### config.mk
export PLATFORM = asap7
export DESIGN_NAME = sw_systolic_scorer
export DESIGN_NICKNAME = d
export VERILOG_FILES = /design/src/rtl/sw_pkg.sv /design/src/rtl/sw_pe.sv /design/src/rtl/sw_systolic_scorer.sv
export SDC_FILE = /design/constraint.sdc
export NUM_CORES = 2
export LEC_CHECK = 0
export BUFFER_PORTS_ARGS = -buffer_cell BUFx4_ASAP7_75t_R
export CAP_MARGIN = 5
export CORE_ASPECT_RATIO = 0.75
export CORE_MARGIN = 1
export CORE_UTILIZATION = 52
export CORNER = WC
export DETAILED_ROUTE_END_ITERATION = 8
export GPL_ROUTABILITY_DRIVEN = 0
export PLACE_DENSITY_LB_ADDON = 0.3
export SLEW_MARGIN = 20
export SYNTH_ARGS = -nofsm -noshare
export SYNTH_HDL_FRONTEND = slang
export SYNTH_HIERARCHICAL = 1
export SYNTH_MINIMUM_KEEP_SIZE = 0
export SYNTH_SLANG_ARGS = --single-unit
### constraint.sdc
# times in ps, capacitances in fF
create_clock -name clk -period 6370 [get_ports clk]
set_input_delay 955.5 -clock clk [delete_from_list [all_inputs] [get_ports clk]]
set_output_delay 955.5 -clock clk [all_outputs]
set_load 1 [all_outputs]
### src/rtl/sw_pkg.sv
`default_nettype none
// ============================================================================
//  Module      : sw_pkg
//  Description : Shared types and constants for the Smith-Waterman scorer:
//                FSM state encoding, weight width, default base width and
//                the 2-bit nucleotide encoding.
//  Revision    : 1.0 - initial release
// ============================================================================
package sw_pkg;

    localparam int BASE_W_DEF = 2;
    localparam int WEIGHT_W   = 4;

    localparam logic [1:0] BASE_A = 2'd0;
    localparam logic [1:0] BASE_C = 2'd1;
    localparam logic [1:0] BASE_G = 2'd2;
    localparam logic [1:0] BASE_T = 2'd3;

    typedef enum logic [1:0] {
        ST_IDLE  = 2'd0,
        ST_RUN   = 2'd1,
        ST_DRAIN = 2'd2
    } state_t;

endpackage
`default_nettype wire

### src/rtl/sw_pe.sv
`default_nettype none
// ============================================================================
//  Module      : sw_pe
//  Description : One Smith-Waterman cell. Holds one query base, its own last
//                H (h_up) and the H_left of the previous valid token (diag).
//                Computes H with clamp at 0 and saturation at 2^SCORE_W-1,
//                and forwards the token with its H to the next cell.
//  Revision    : 1.0 - initial release
// ============================================================================
module sw_pe
    import sw_pkg::*;
#(
    parameter int BASE_WIDTH = BASE_W_DEF,
    parameter int SCORE_W    = 12,
    parameter int IDX_W      = 11
)(
    input  logic                  clk,
    input  logic                  rst,
    input  logic                  clear,
    input  logic [BASE_WIDTH-1:0] query_base,
    input  logic [WEIGHT_W-1:0]   match_sc,
    input  logic [WEIGHT_W-1:0]   mismatch_pen,
    input  logic [WEIGHT_W-1:0]   gap_pen,
    input  logic                  in_valid,
    input  logic [BASE_WIDTH-1:0] in_base,
    input  logic [IDX_W-1:0]      in_idx,
    input  logic [SCORE_W-1:0]    in_h,
    output logic                  out_valid,
    output logic [BASE_WIDTH-1:0] out_base,
    output logic [IDX_W-1:0]      out_idx,
    output logic [SCORE_W-1:0]    out_h
);

    // Two extra bits: one for sign, one for headroom above the saturation point.
    localparam int SW = SCORE_W + 2;
    localparam logic signed [SW-1:0] SAT = {2'b00, {SCORE_W{1'b1}}};

    logic [BASE_WIDTH-1:0] q;
    logic [SCORE_W-1:0]    h_up;
    logic [SCORE_W-1:0]    diag;
    logic signed [SW-1:0]  match_s, mis_s, gap_s;
    logic signed [SW-1:0]  diag_s, up_s, left_s, best_s;
    logic [SCORE_W-1:0]    h_new;

    // Cell score: best of diagonal, up and left moves, clamped and saturated.
    always_comb begin
        match_s = $signed({{(SW-WEIGHT_W){1'b0}}, match_sc});
        mis_s   = $signed({{(SW-WEIGHT_W){1'b0}}, mismatch_pen});
        gap_s   = $signed({{(SW-WEIGHT_W){1'b0}}, gap_pen});
        diag_s  = $signed({2'b00, diag}) + ((in_base == q) ? match_s : -mis_s);
        up_s    = $signed({2'b00, h_up}) - gap_s;
        left_s  = $signed({2'b00, in_h}) - gap_s;
        best_s  = '0;
        if (diag_s > best_s) best_s = diag_s;
        if (up_s   > best_s) best_s = up_s;
        if (left_s > best_s) best_s = left_s;
        h_new = (best_s > SAT) ? {SCORE_W{1'b1}} : best_s[SCORE_W-1:0];
    end

    // Cell state and forwarded token; only valid tokens advance the recurrence.
    always_ff @(posedge clk or posedge rst) begin
        if (rst) begin
            q         <= '0;
            h_up      <= '0;
            diag      <= '0;
            out_valid <= 1'b0;
            out_base  <= '0;
            out_idx   <= '0;
            out_h     <= '0;
        end else if (clear) begin
            q         <= query_base;
            h_up      <= '0;
            diag      <= '0;
            out_valid <= 1'b0;
            out_base  <= '0;
            out_idx   <= '0;
            out_h     <= '0;
        end else begin
            out_valid <= in_valid;
            if (in_valid) begin
                out_base <= in_base;
                out_idx  <= in_idx;
                out_h    <= h_new;
                h_up     <= h_new;
                diag     <= in_h;
            end
        end
    end

endmodule
`default_nettype wire

### src/rtl/sw_systolic_scorer.sv
`default_nettype none
// ============================================================================
//  Module      : sw_systolic_scorer
//  Description : Streaming Smith-Waterman local-alignment scorer. A linear
//                chain of QUERY_LEN cells holds the latched query; reference
//                bases stream through one per cycle. Reports the best score
//                and its 1-based end coordinates (no traceback).
//  Revision    : 1.0 - initial release
// ============================================================================
module sw_systolic_scorer
    import sw_pkg::*;
#(
    parameter int QUERY_LEN   = 16,
    parameter int BASE_WIDTH  = BASE_W_DEF,
    parameter int SCORE_W     = 12,
    parameter int REF_LEN_MAX = 1024,
    localparam int RW = $clog2(REF_LEN_MAX + 1),
    localparam int QW = $clog2(QUERY_LEN + 1)
)(
    input  logic                            clk,
    input  logic                            rst,
    input  logic                            start,
    input  logic [QUERY_LEN*BASE_WIDTH-1:0] query_seq,
    input  logic [WEIGHT_W-1:0]             match_sc,
    input  logic [WEIGHT_W-1:0]             mismatch_pen,
    input  logic [WEIGHT_W-1:0]             gap_pen,
    input  logic                            ref_valid,
    output logic                            ref_ready,
    input  logic [BASE_WIDTH-1:0]           ref_base,
    input  logic                            ref_last,
    output logic                            busy,
    output logic                            done,
    output logic [SCORE_W-1:0]              best_score,
    output logic [RW-1:0]                   best_ref_end,
    output logic [QW-1:0]                   best_query_end,
    output logic                            ref_trunc
);

    state_t                state, state_nx;
    logic                  start_acc, accept, last_accept;
    logic [RW-1:0]         ref_cnt;
    logic [QW-1:0]         drain_cnt;
    logic [WEIGHT_W-1:0]   match_q, mismatch_q, gap_q;
    logic                  tok_valid;
    logic [BASE_WIDTH-1:0] tok_base;
    logic [RW-1:0]         tok_idx;

    // Chain element 0 is the input token; element j+1 is cell j's output.
    logic [QUERY_LEN:0]    ch_valid;
    logic [BASE_WIDTH-1:0] ch_base [QUERY_LEN+1];
    logic [RW-1:0]         ch_idx  [QUERY_LEN+1];
    logic [SCORE_W-1:0]    ch_h    [QUERY_LEN+1];
    logic                  unused_tail;

    logic [SCORE_W-1:0]    cand_score;
    logic [RW-1:0]         cand_idx;
    logic [QW-1:0]         cand_q;
    logic                  cand_better;

    assign start_acc   = start && (state == ST_IDLE);
    assign accept      = ref_valid && ref_ready;
    assign last_accept = accept && (ref_last || (ref_cnt == RW'(REF_LEN_MAX - 1)));

    assign ch_valid[0] = tok_valid;
    assign ch_base[0]  = tok_base;
    assign ch_idx[0]   = tok_idx;
    assign ch_h[0]     = '0;
    assign unused_tail = ^ch_base[QUERY_LEN];

    // State register.
    always_ff @(posedge clk or posedge rst) begin
        if (rst) state <= ST_IDLE;
        else     state <= state_nx;
    end

    // Next-state logic: run until the last base is accepted, then drain the chain.
    always_comb begin
        state_nx = state;
        case (state)
            ST_IDLE:  if (start)             state_nx = ST_RUN;
            ST_RUN:   if (last_accept)       state_nx = ST_DRAIN;
            ST_DRAIN: if (drain_cnt == '0)   state_nx = ST_IDLE;
            default:                         state_nx = ST_IDLE;
        endcase
    end

    // State-decoded outputs.
    always_comb begin
        ref_ready = (state == ST_RUN);
        busy      = (state != ST_IDLE);
    end

    // Run control: weights, reference counter, input token, drain timer, done.
    always_ff @(posedge clk or posedge rst) begin
        if (rst) begin
            match_q    <= '0;
            mismatch_q <= '0;
            gap_q      <= '0;
            ref_cnt    <= '0;
            drain_cnt  <= '0;
            tok_valid  <= 1'b0;
            tok_base   <= '0;
            tok_idx    <= '0;
            ref_trunc  <= 1'b0;
            done       <= 1'b0;
        end else begin
            done      <= (state == ST_DRAIN) && (drain_cnt == '0);
            tok_valid <= accept;
            if (accept) begin
                tok_base <= ref_base;
                tok_idx  <= ref_cnt + 1'b1;
                ref_cnt  <= ref_cnt + 1'b1;
            end
            // Drain lasts until the final token has left the last cell and
            // been folded into the best-score register.
            if (last_accept) begin
                drain_cnt <= QW'(QUERY_LEN);
                ref_trunc <= !ref_last;
            end else if ((state == ST_DRAIN) && (drain_cnt != '0)) begin
                drain_cnt <= drain_cnt - 1'b1;
            end
            if (start_acc) begin
                match_q    <= match_sc;
                mismatch_q <= mismatch_pen;
                gap_q      <= gap_pen;
                ref_cnt    <= '0;
                ref_trunc  <= 1'b0;
            end
        end
    end

    generate
        for (genvar j = 0; j < QUERY_LEN; j++) begin : g_pe
            sw_pe #(
                .BASE_WIDTH (BASE_WIDTH),
                .SCORE_W    (SCORE_W),
                .IDX_W      (RW)
            ) u_pe (
                .clk          (clk),
                .rst          (rst),
                .clear        (start_acc),
                .query_base   (query_seq[(QUERY_LEN-1-j)*BASE_WIDTH +: BASE_WIDTH]),
                .match_sc     (match_q),
                .mismatch_pen (mismatch_q),
                .gap_pen      (gap_q),
                .in_valid     (ch_valid[j]),
                .in_base      (ch_base[j]),
                .in_idx       (ch_idx[j]),
                .in_h         (ch_h[j]),
                .out_valid    (ch_valid[j+1]),
                .out_base     (ch_base[j+1]),
                .out_idx      (ch_idx[j+1]),
                .out_h        (ch_h[j+1])
            );
        end
    endgenerate

    // Per-cycle reduction: highest score, ties to smallest ref index then
    // smallest query index; then compare against the held best in that order.
    always_comb begin
        cand_score = '0;
        cand_idx   = '0;
        cand_q     = '0;
        for (int j = 0; j < QUERY_LEN; j++) begin
            if (ch_valid[j+1] &&
                ((ch_h[j+1] > cand_score) ||
                 ((ch_h[j+1] == cand_score) && (ch_idx[j+1] < cand_idx)))) begin
                cand_score = ch_h[j+1];
                cand_idx   = ch_idx[j+1];
                cand_q     = QW'(j + 1);
            end
        end
        cand_better = (cand_score > best_score) ||
                      ((cand_score == best_score) &&
                       ((cand_idx < best_ref_end) ||
                        ((cand_idx == best_ref_end) && (cand_q < best_query_end))));
    end

    // Best-result register: cleared by an accepted start, held after done.
    always_ff @(posedge clk or posedge rst) begin
        if (rst) begin
            best_score     <= '0;
            best_ref_end   <= '0;
            best_query_end <= '0;
        end else if (start_acc) begin
            best_score     <= '0;
            best_ref_end   <= '0;
            best_query_end <= '0;
        end else if (cand_better) begin
            best_score     <= cand_score;
            best_ref_end   <= cand_idx;
            best_query_end <= cand_q;
        end
    end

endmodule
`default_nettype wire

### Word-level counts from Yosys, hierarchy flattened

Index checks and enable logic that the tools add are counted.

* register bits after elaboration: 712
* bits of input ports: 51
* output and inout port bits: 32
* logic and storage cells: 650

* add/subtract/negate cells: 36
* magnitude comparators: 98
* equal/unequal tests: 39
* multiplexer cells: 286
* reductions and logical operators: 82

Operators by type and width (number)
* 12-bit two-way mux: 98
* 14-bit two-way mux: 64
* 11-bit two-way mux: 52
* 14-bit > comparator: 24
* 13-bit by 14-bit adder with 14-bit output: 16
* 14-bit by 1-bit > comparator with 1-bit output (second input constant): 16
* 14-bit by 13-bit > comparator with 1-bit output (second input constant): 16
* 12-bit by 4-bit subtractor with 13-bit output: 16
* 12-bit == test: 16
* 12-bit > comparator: 16
* 11-bit < comparator: 16
* 13-bit by 14-bit > comparator with 1-bit output: 8
* 5-bit two-way mux: 19
* 2-bit two-way mux: 33
* 2-bit nonzero test: 21
* 1-bit logical AND: 38
* 2-bit == test: 16
* 1-bit two-way mux: 19
* 1-bit logical OR: 18
* 4-bit negator with 14-bit output: 1
* 12-bit by 1-bit > comparator with 1-bit output (second input constant): 1
* 11-bit by 1-bit adder with 11-bit output (second input constant): 1
* 11-bit by 10-bit == test with 1-bit output (second input constant): 1
* 11-bit == test: 1
* 13 further kinds: 14

### Depth between registers and ports, before layout

* depth after elaboration: 85
* gate-level depth with buffers: 137
* mapped depth without buffers: 96

### Modules after synthesis

The synthesis kept the hierarchy.

By module, submodules not included
* sw_pe: times used 16, cells each 679, area an instance 82.217 µm², sequential area each 15.163 µm²
* sw_systolic_scorer: times used 1, cells each 3614, area an instance 395.235 µm², sequential area each 28.052 µm²

### Worst setup path before layout

Ideal clock, no wire load.

* kind: reg2reg
* from: register, netlist name g_pe[1].u_pe/h_up[10]
* to: register best_ref_end[5]
* library setup time: 32.5 ps
* data arrival time: 5877.6 ps
* required time: 6337.5 ps
* path slack: 459.9 ps
* cell stages (with the launch flop): 121
* buffers on the path: 24
* period minus slack after synthesis: 5910.1 ps
* cells stage by stage: DFFASRHQNx1 -> INVx1 -> INVx2 -> OR4x1 -> OA222x2 -> OR4x1 -> OR4x1 -> OR3x1 -> OR2x6 -> BUFx6f -> OA211x2 -> OR4x1 -> AOI211x1 -> AND4x1 -> OAI21x1 -> AND3x1 -> OAI21x1 -> XNOR2x2 -> (+85 left out) -> AO21x1 -> OA21x2 -> XNOR2x2 -> OR5x1 -> OR3x1 -> OA33x2 -> BUFx6f -> AND3x1 -> AOI21x1 -> XNOR2x2 -> OR5x1 -> OR5x1 -> AOI221x1 -> BUFx4f -> BUFx6f -> OR3x1 -> OA211x2 -> BUFx6f

RTL lines
* end signal, assigned: line sw_systolic_scorer.sv:191 `best_ref_end <= cand_idx;`
* end, declared: line sw_systolic_scorer.sv:34 `output logic [RW-1:0] best_ref_end,`

### Worst setup path after layout

* from: register g_pe[0].u_pe.out_valid
* to: register best_score[0]

* longest elaborated chain between the ends: 83
* elaborated cells between the ends (all ways): 151
* those cells by class: order compare (33); eq/ne (17); mux (50); reduce/logical (51)

RTL lines
* start, declared: line sw_pe.sv:28 `output logic out_valid,`
* start signal, assigned: line sw_pe.sv:79 `out_valid <= in_valid;`
* 1-bit logical AND (*): line sw_systolic_scorer.sv:165 `if (ch_valid[j+1] &&`
* branches (longest 82 deep; another with 11-bit < comparator)
* end signal, assigned: line sw_systolic_scorer.sv:190 `best_score <= cand_score;`
* end, declared: line sw_systolic_scorer.sv:33 `output logic [SCORE_W-1:0] best_score,`

Every way passes the cells marked *. The select of a mux whose other input is x is not followed.
A chain may end at the register's enable or synchronous reset.

==> impl_metrics.json <==
{
  "drt_iter0_markers": 4094,
  "r2r_setup_slack_ps": 134,
  "clkLatencyLatePin_ps": 137,
  "via_per_inst": 9.32,
  "place_area_mm2": 0.00168,
  "cp-end-kind": "flop",
  "maxCapViolCount": 0,
  "worst-endpoint-arrival_ps": 6355,
  "cts.sinks": 712,
  "crit_path_start": "g_pe[0].u_pe/out_valid$_DFF_PP0_",
  "diodes": 0,
  "rows": 183,
  "startpoint_type": "flop",
  "io_buffers": 82,
  "period_needed_ps": 6236,
  "r2r-start": "g_pe[0].u_pe/out_valid$_DFF_PP0_",
  "cp_data_required_time_ps": 6489,
  "ys_warn_count": 48,
  "setup-violations-final": 0,
  "critPathMaxStageDelay_ps": 94,
  "clkSlewWorstSetupHoldPaths_ps": 23,
  "crit_type": "flop to flop",
  "tightest_slew_ps": 246,
  "fp.coreArea_mm2": 0.00327,
  "design_area_mm2": 0.00171,
  "drt-total-wl_um": 43500,
  "max_freq_ghz": 0.160,
  "fin_util_pct": 52.4,
  "nNetsFinal": 14500,
  "die_area_mm2": 0.00352,
  "grt_overflow": 0,
  "numCtsBuffers": 48,
  "fp.dieW_um": 68.2,
  "cts-root-buf": "BUFx16f",
  "endpoint": "best_score[0]$_DFFE_PP0P_",
  "crit_top_cell": "OR4x1",
  "clk_path_buf_depth": 3,
  "grt_max_degree": 79,
  "dr.pass1.iters": 8,
  "fin_crit_sh_pct": 97.9,
  "worstHoldPathType": "flop to flop",
  "ff2ff_path_depth": 111,
  "grtUsageTotal_pct": 14.0,
  "cts_max_level": 2,
  "routedWlPerCell_um": 2.91,
  "num_vias": 139000,
  "relSlewSlack_pct": 23.1,
  "tritoncts": "built",
  "cts_hold_buf": 0,
  "hpwl_um": 33100,
  "reg2reg_to": "best_score[0]$_DFFE_PP0P_",
  "status": "finished clean",
  "drive_gt1_share_pct": 31.4,
  "grt_pass1_vias": 115000,
  "avgSynthCellArea_um2": 0.118,
  "crit_fanout": 42,
  "fin_skew_ps": 15.5,
  "syn_inst": 14500,
  "setup_ws_ps": 134,
  "hold_viol_final": 0,
  "fp.dieH_um": 51.7,
  "drv_slew": 0,
  "post-place-ws_ps": -276,
  "grt_pass1_wl_um": 65000,
  "area_delta_synth_final_pct": 0.171,
  "synth_area_mm2": 0.00171,
  "start_util_pct": 52.3,
  "drc": 0,
  "critPathSlowestCell": "OA33x2",
  "ant_nets": 0,
  "io_pins": 83,
  "rsz0062_at_grt": "no"
}
## critical path: cells and delay by family (launching register included)
family,cells,cell delay [ps]
compound gates,53,2770
xor+xnor,5,292
flops,1,87
simple gates,36,2102
buf+inv,17,904
## sequential cells by signal, summed over array words and instances, names as in the netlist, 5 cells and up
| register | flops |
|---|---|
| best_ref_end | 11 |
| g_pe.u_pe/out_base | 30 |
| ref_cnt | 11 |
| drain_cnt | 5 |
| g_pe.u_pe/h_up | 192 |
| g_pe.u_pe/q | 32 |
| best_query_end | 5 |
| g_pe.u_pe/out_valid | 16 |
| g_pe.u_pe/out_idx | 176 |
| best_score | 12 |
| tok_idx | 11 |
| g_pe.u_pe/diag | 192 |
## cell type report
type | instances | area [µm²]
tie cells | 750 | 32.8
fillers | 17300 | 1560
multi-input cells | 11000 | 1260
clock inverters | 31 | 5.54
clock buffers | 55 | 21.7
repair buffers | 468 | 43.5
well taps | 551 | 16.1
inverters | 1426 | 63.8
flip-flops and latches | 712 | 270
## placed cells by master (no fill, tap or decap), drive strengths merged, types with 455 or more instances in the layout
master,instances
AO21,1031
OR3,668
DFFASRHQN,712
NOR2,522
TIEHI,712
NAND2,1248
OA211,827
BUF,523
AND3,845
XNOR2,717
AND2,516
INV,1447
OR2,455
OA21,531
## layer usage
layer,wire length (µm),up-vias,global-route usage (%)
M1,-,50500,-
M2,16600,77100,37.0
M3,19900,11300,26.6
M4,6440,503,3.91
M5,519,26,1.11
M6,40,0,0.0486
M7,0,-,0
## how the worst min path moves through the flow
stage / startpoint / to / slack, ps / cells past startpoint
after detailed placement: tok_idx[9]$_DFFE_PP0P_ / tok_idx[9]$_DFFE_PP0P_ / 83 / 1
after floorplan: tok_idx[9]$_DFFE_PP0P_ / tok_idx[9]$_DFFE_PP0P_ / 79 / 1
final: tok_idx[9]$_DFFE_PP0P_ / tok_idx[9]$_DFFE_PP0P_ / 83 / 1
after global routing: best_score[11]$_DFFE_PP0P_ / best_score[11]$_DFFE_PP0P_ / 88 / 1
after global placement: tok_idx[9]$_DFFE_PP0P_ / tok_idx[9]$_DFFE_PP0P_ / 82 / 1
after CTS: tok_idx[9]$_DFFE_PP0P_ / tok_idx[9]$_DFFE_PP0P_ / 83 / 1
## stage by stage
step                      hold slack (ps)  setup TNS [ps]  std cells
final                                83.5               0      15000
after global routing                 87.8               0      15000
after CTS                            83.4               0      14900
after detailed placement             83.2           -7210      14800
after global placement               81.5           -5905      14800
after floorplan                      79.1               0      15200
## what timing repair did
item | 4_1_cts | 5_1_grt
cloned | 5 | 3
gates resized for setup | 11 | 40
setup buffers | 13 | 26
pin swaps | 7 | 7
setup endpoints to repair | 27 | 27
Power is not shown: default switching activity piles up to over one toggle a cycle in this logic, so the estimate is an artifact.
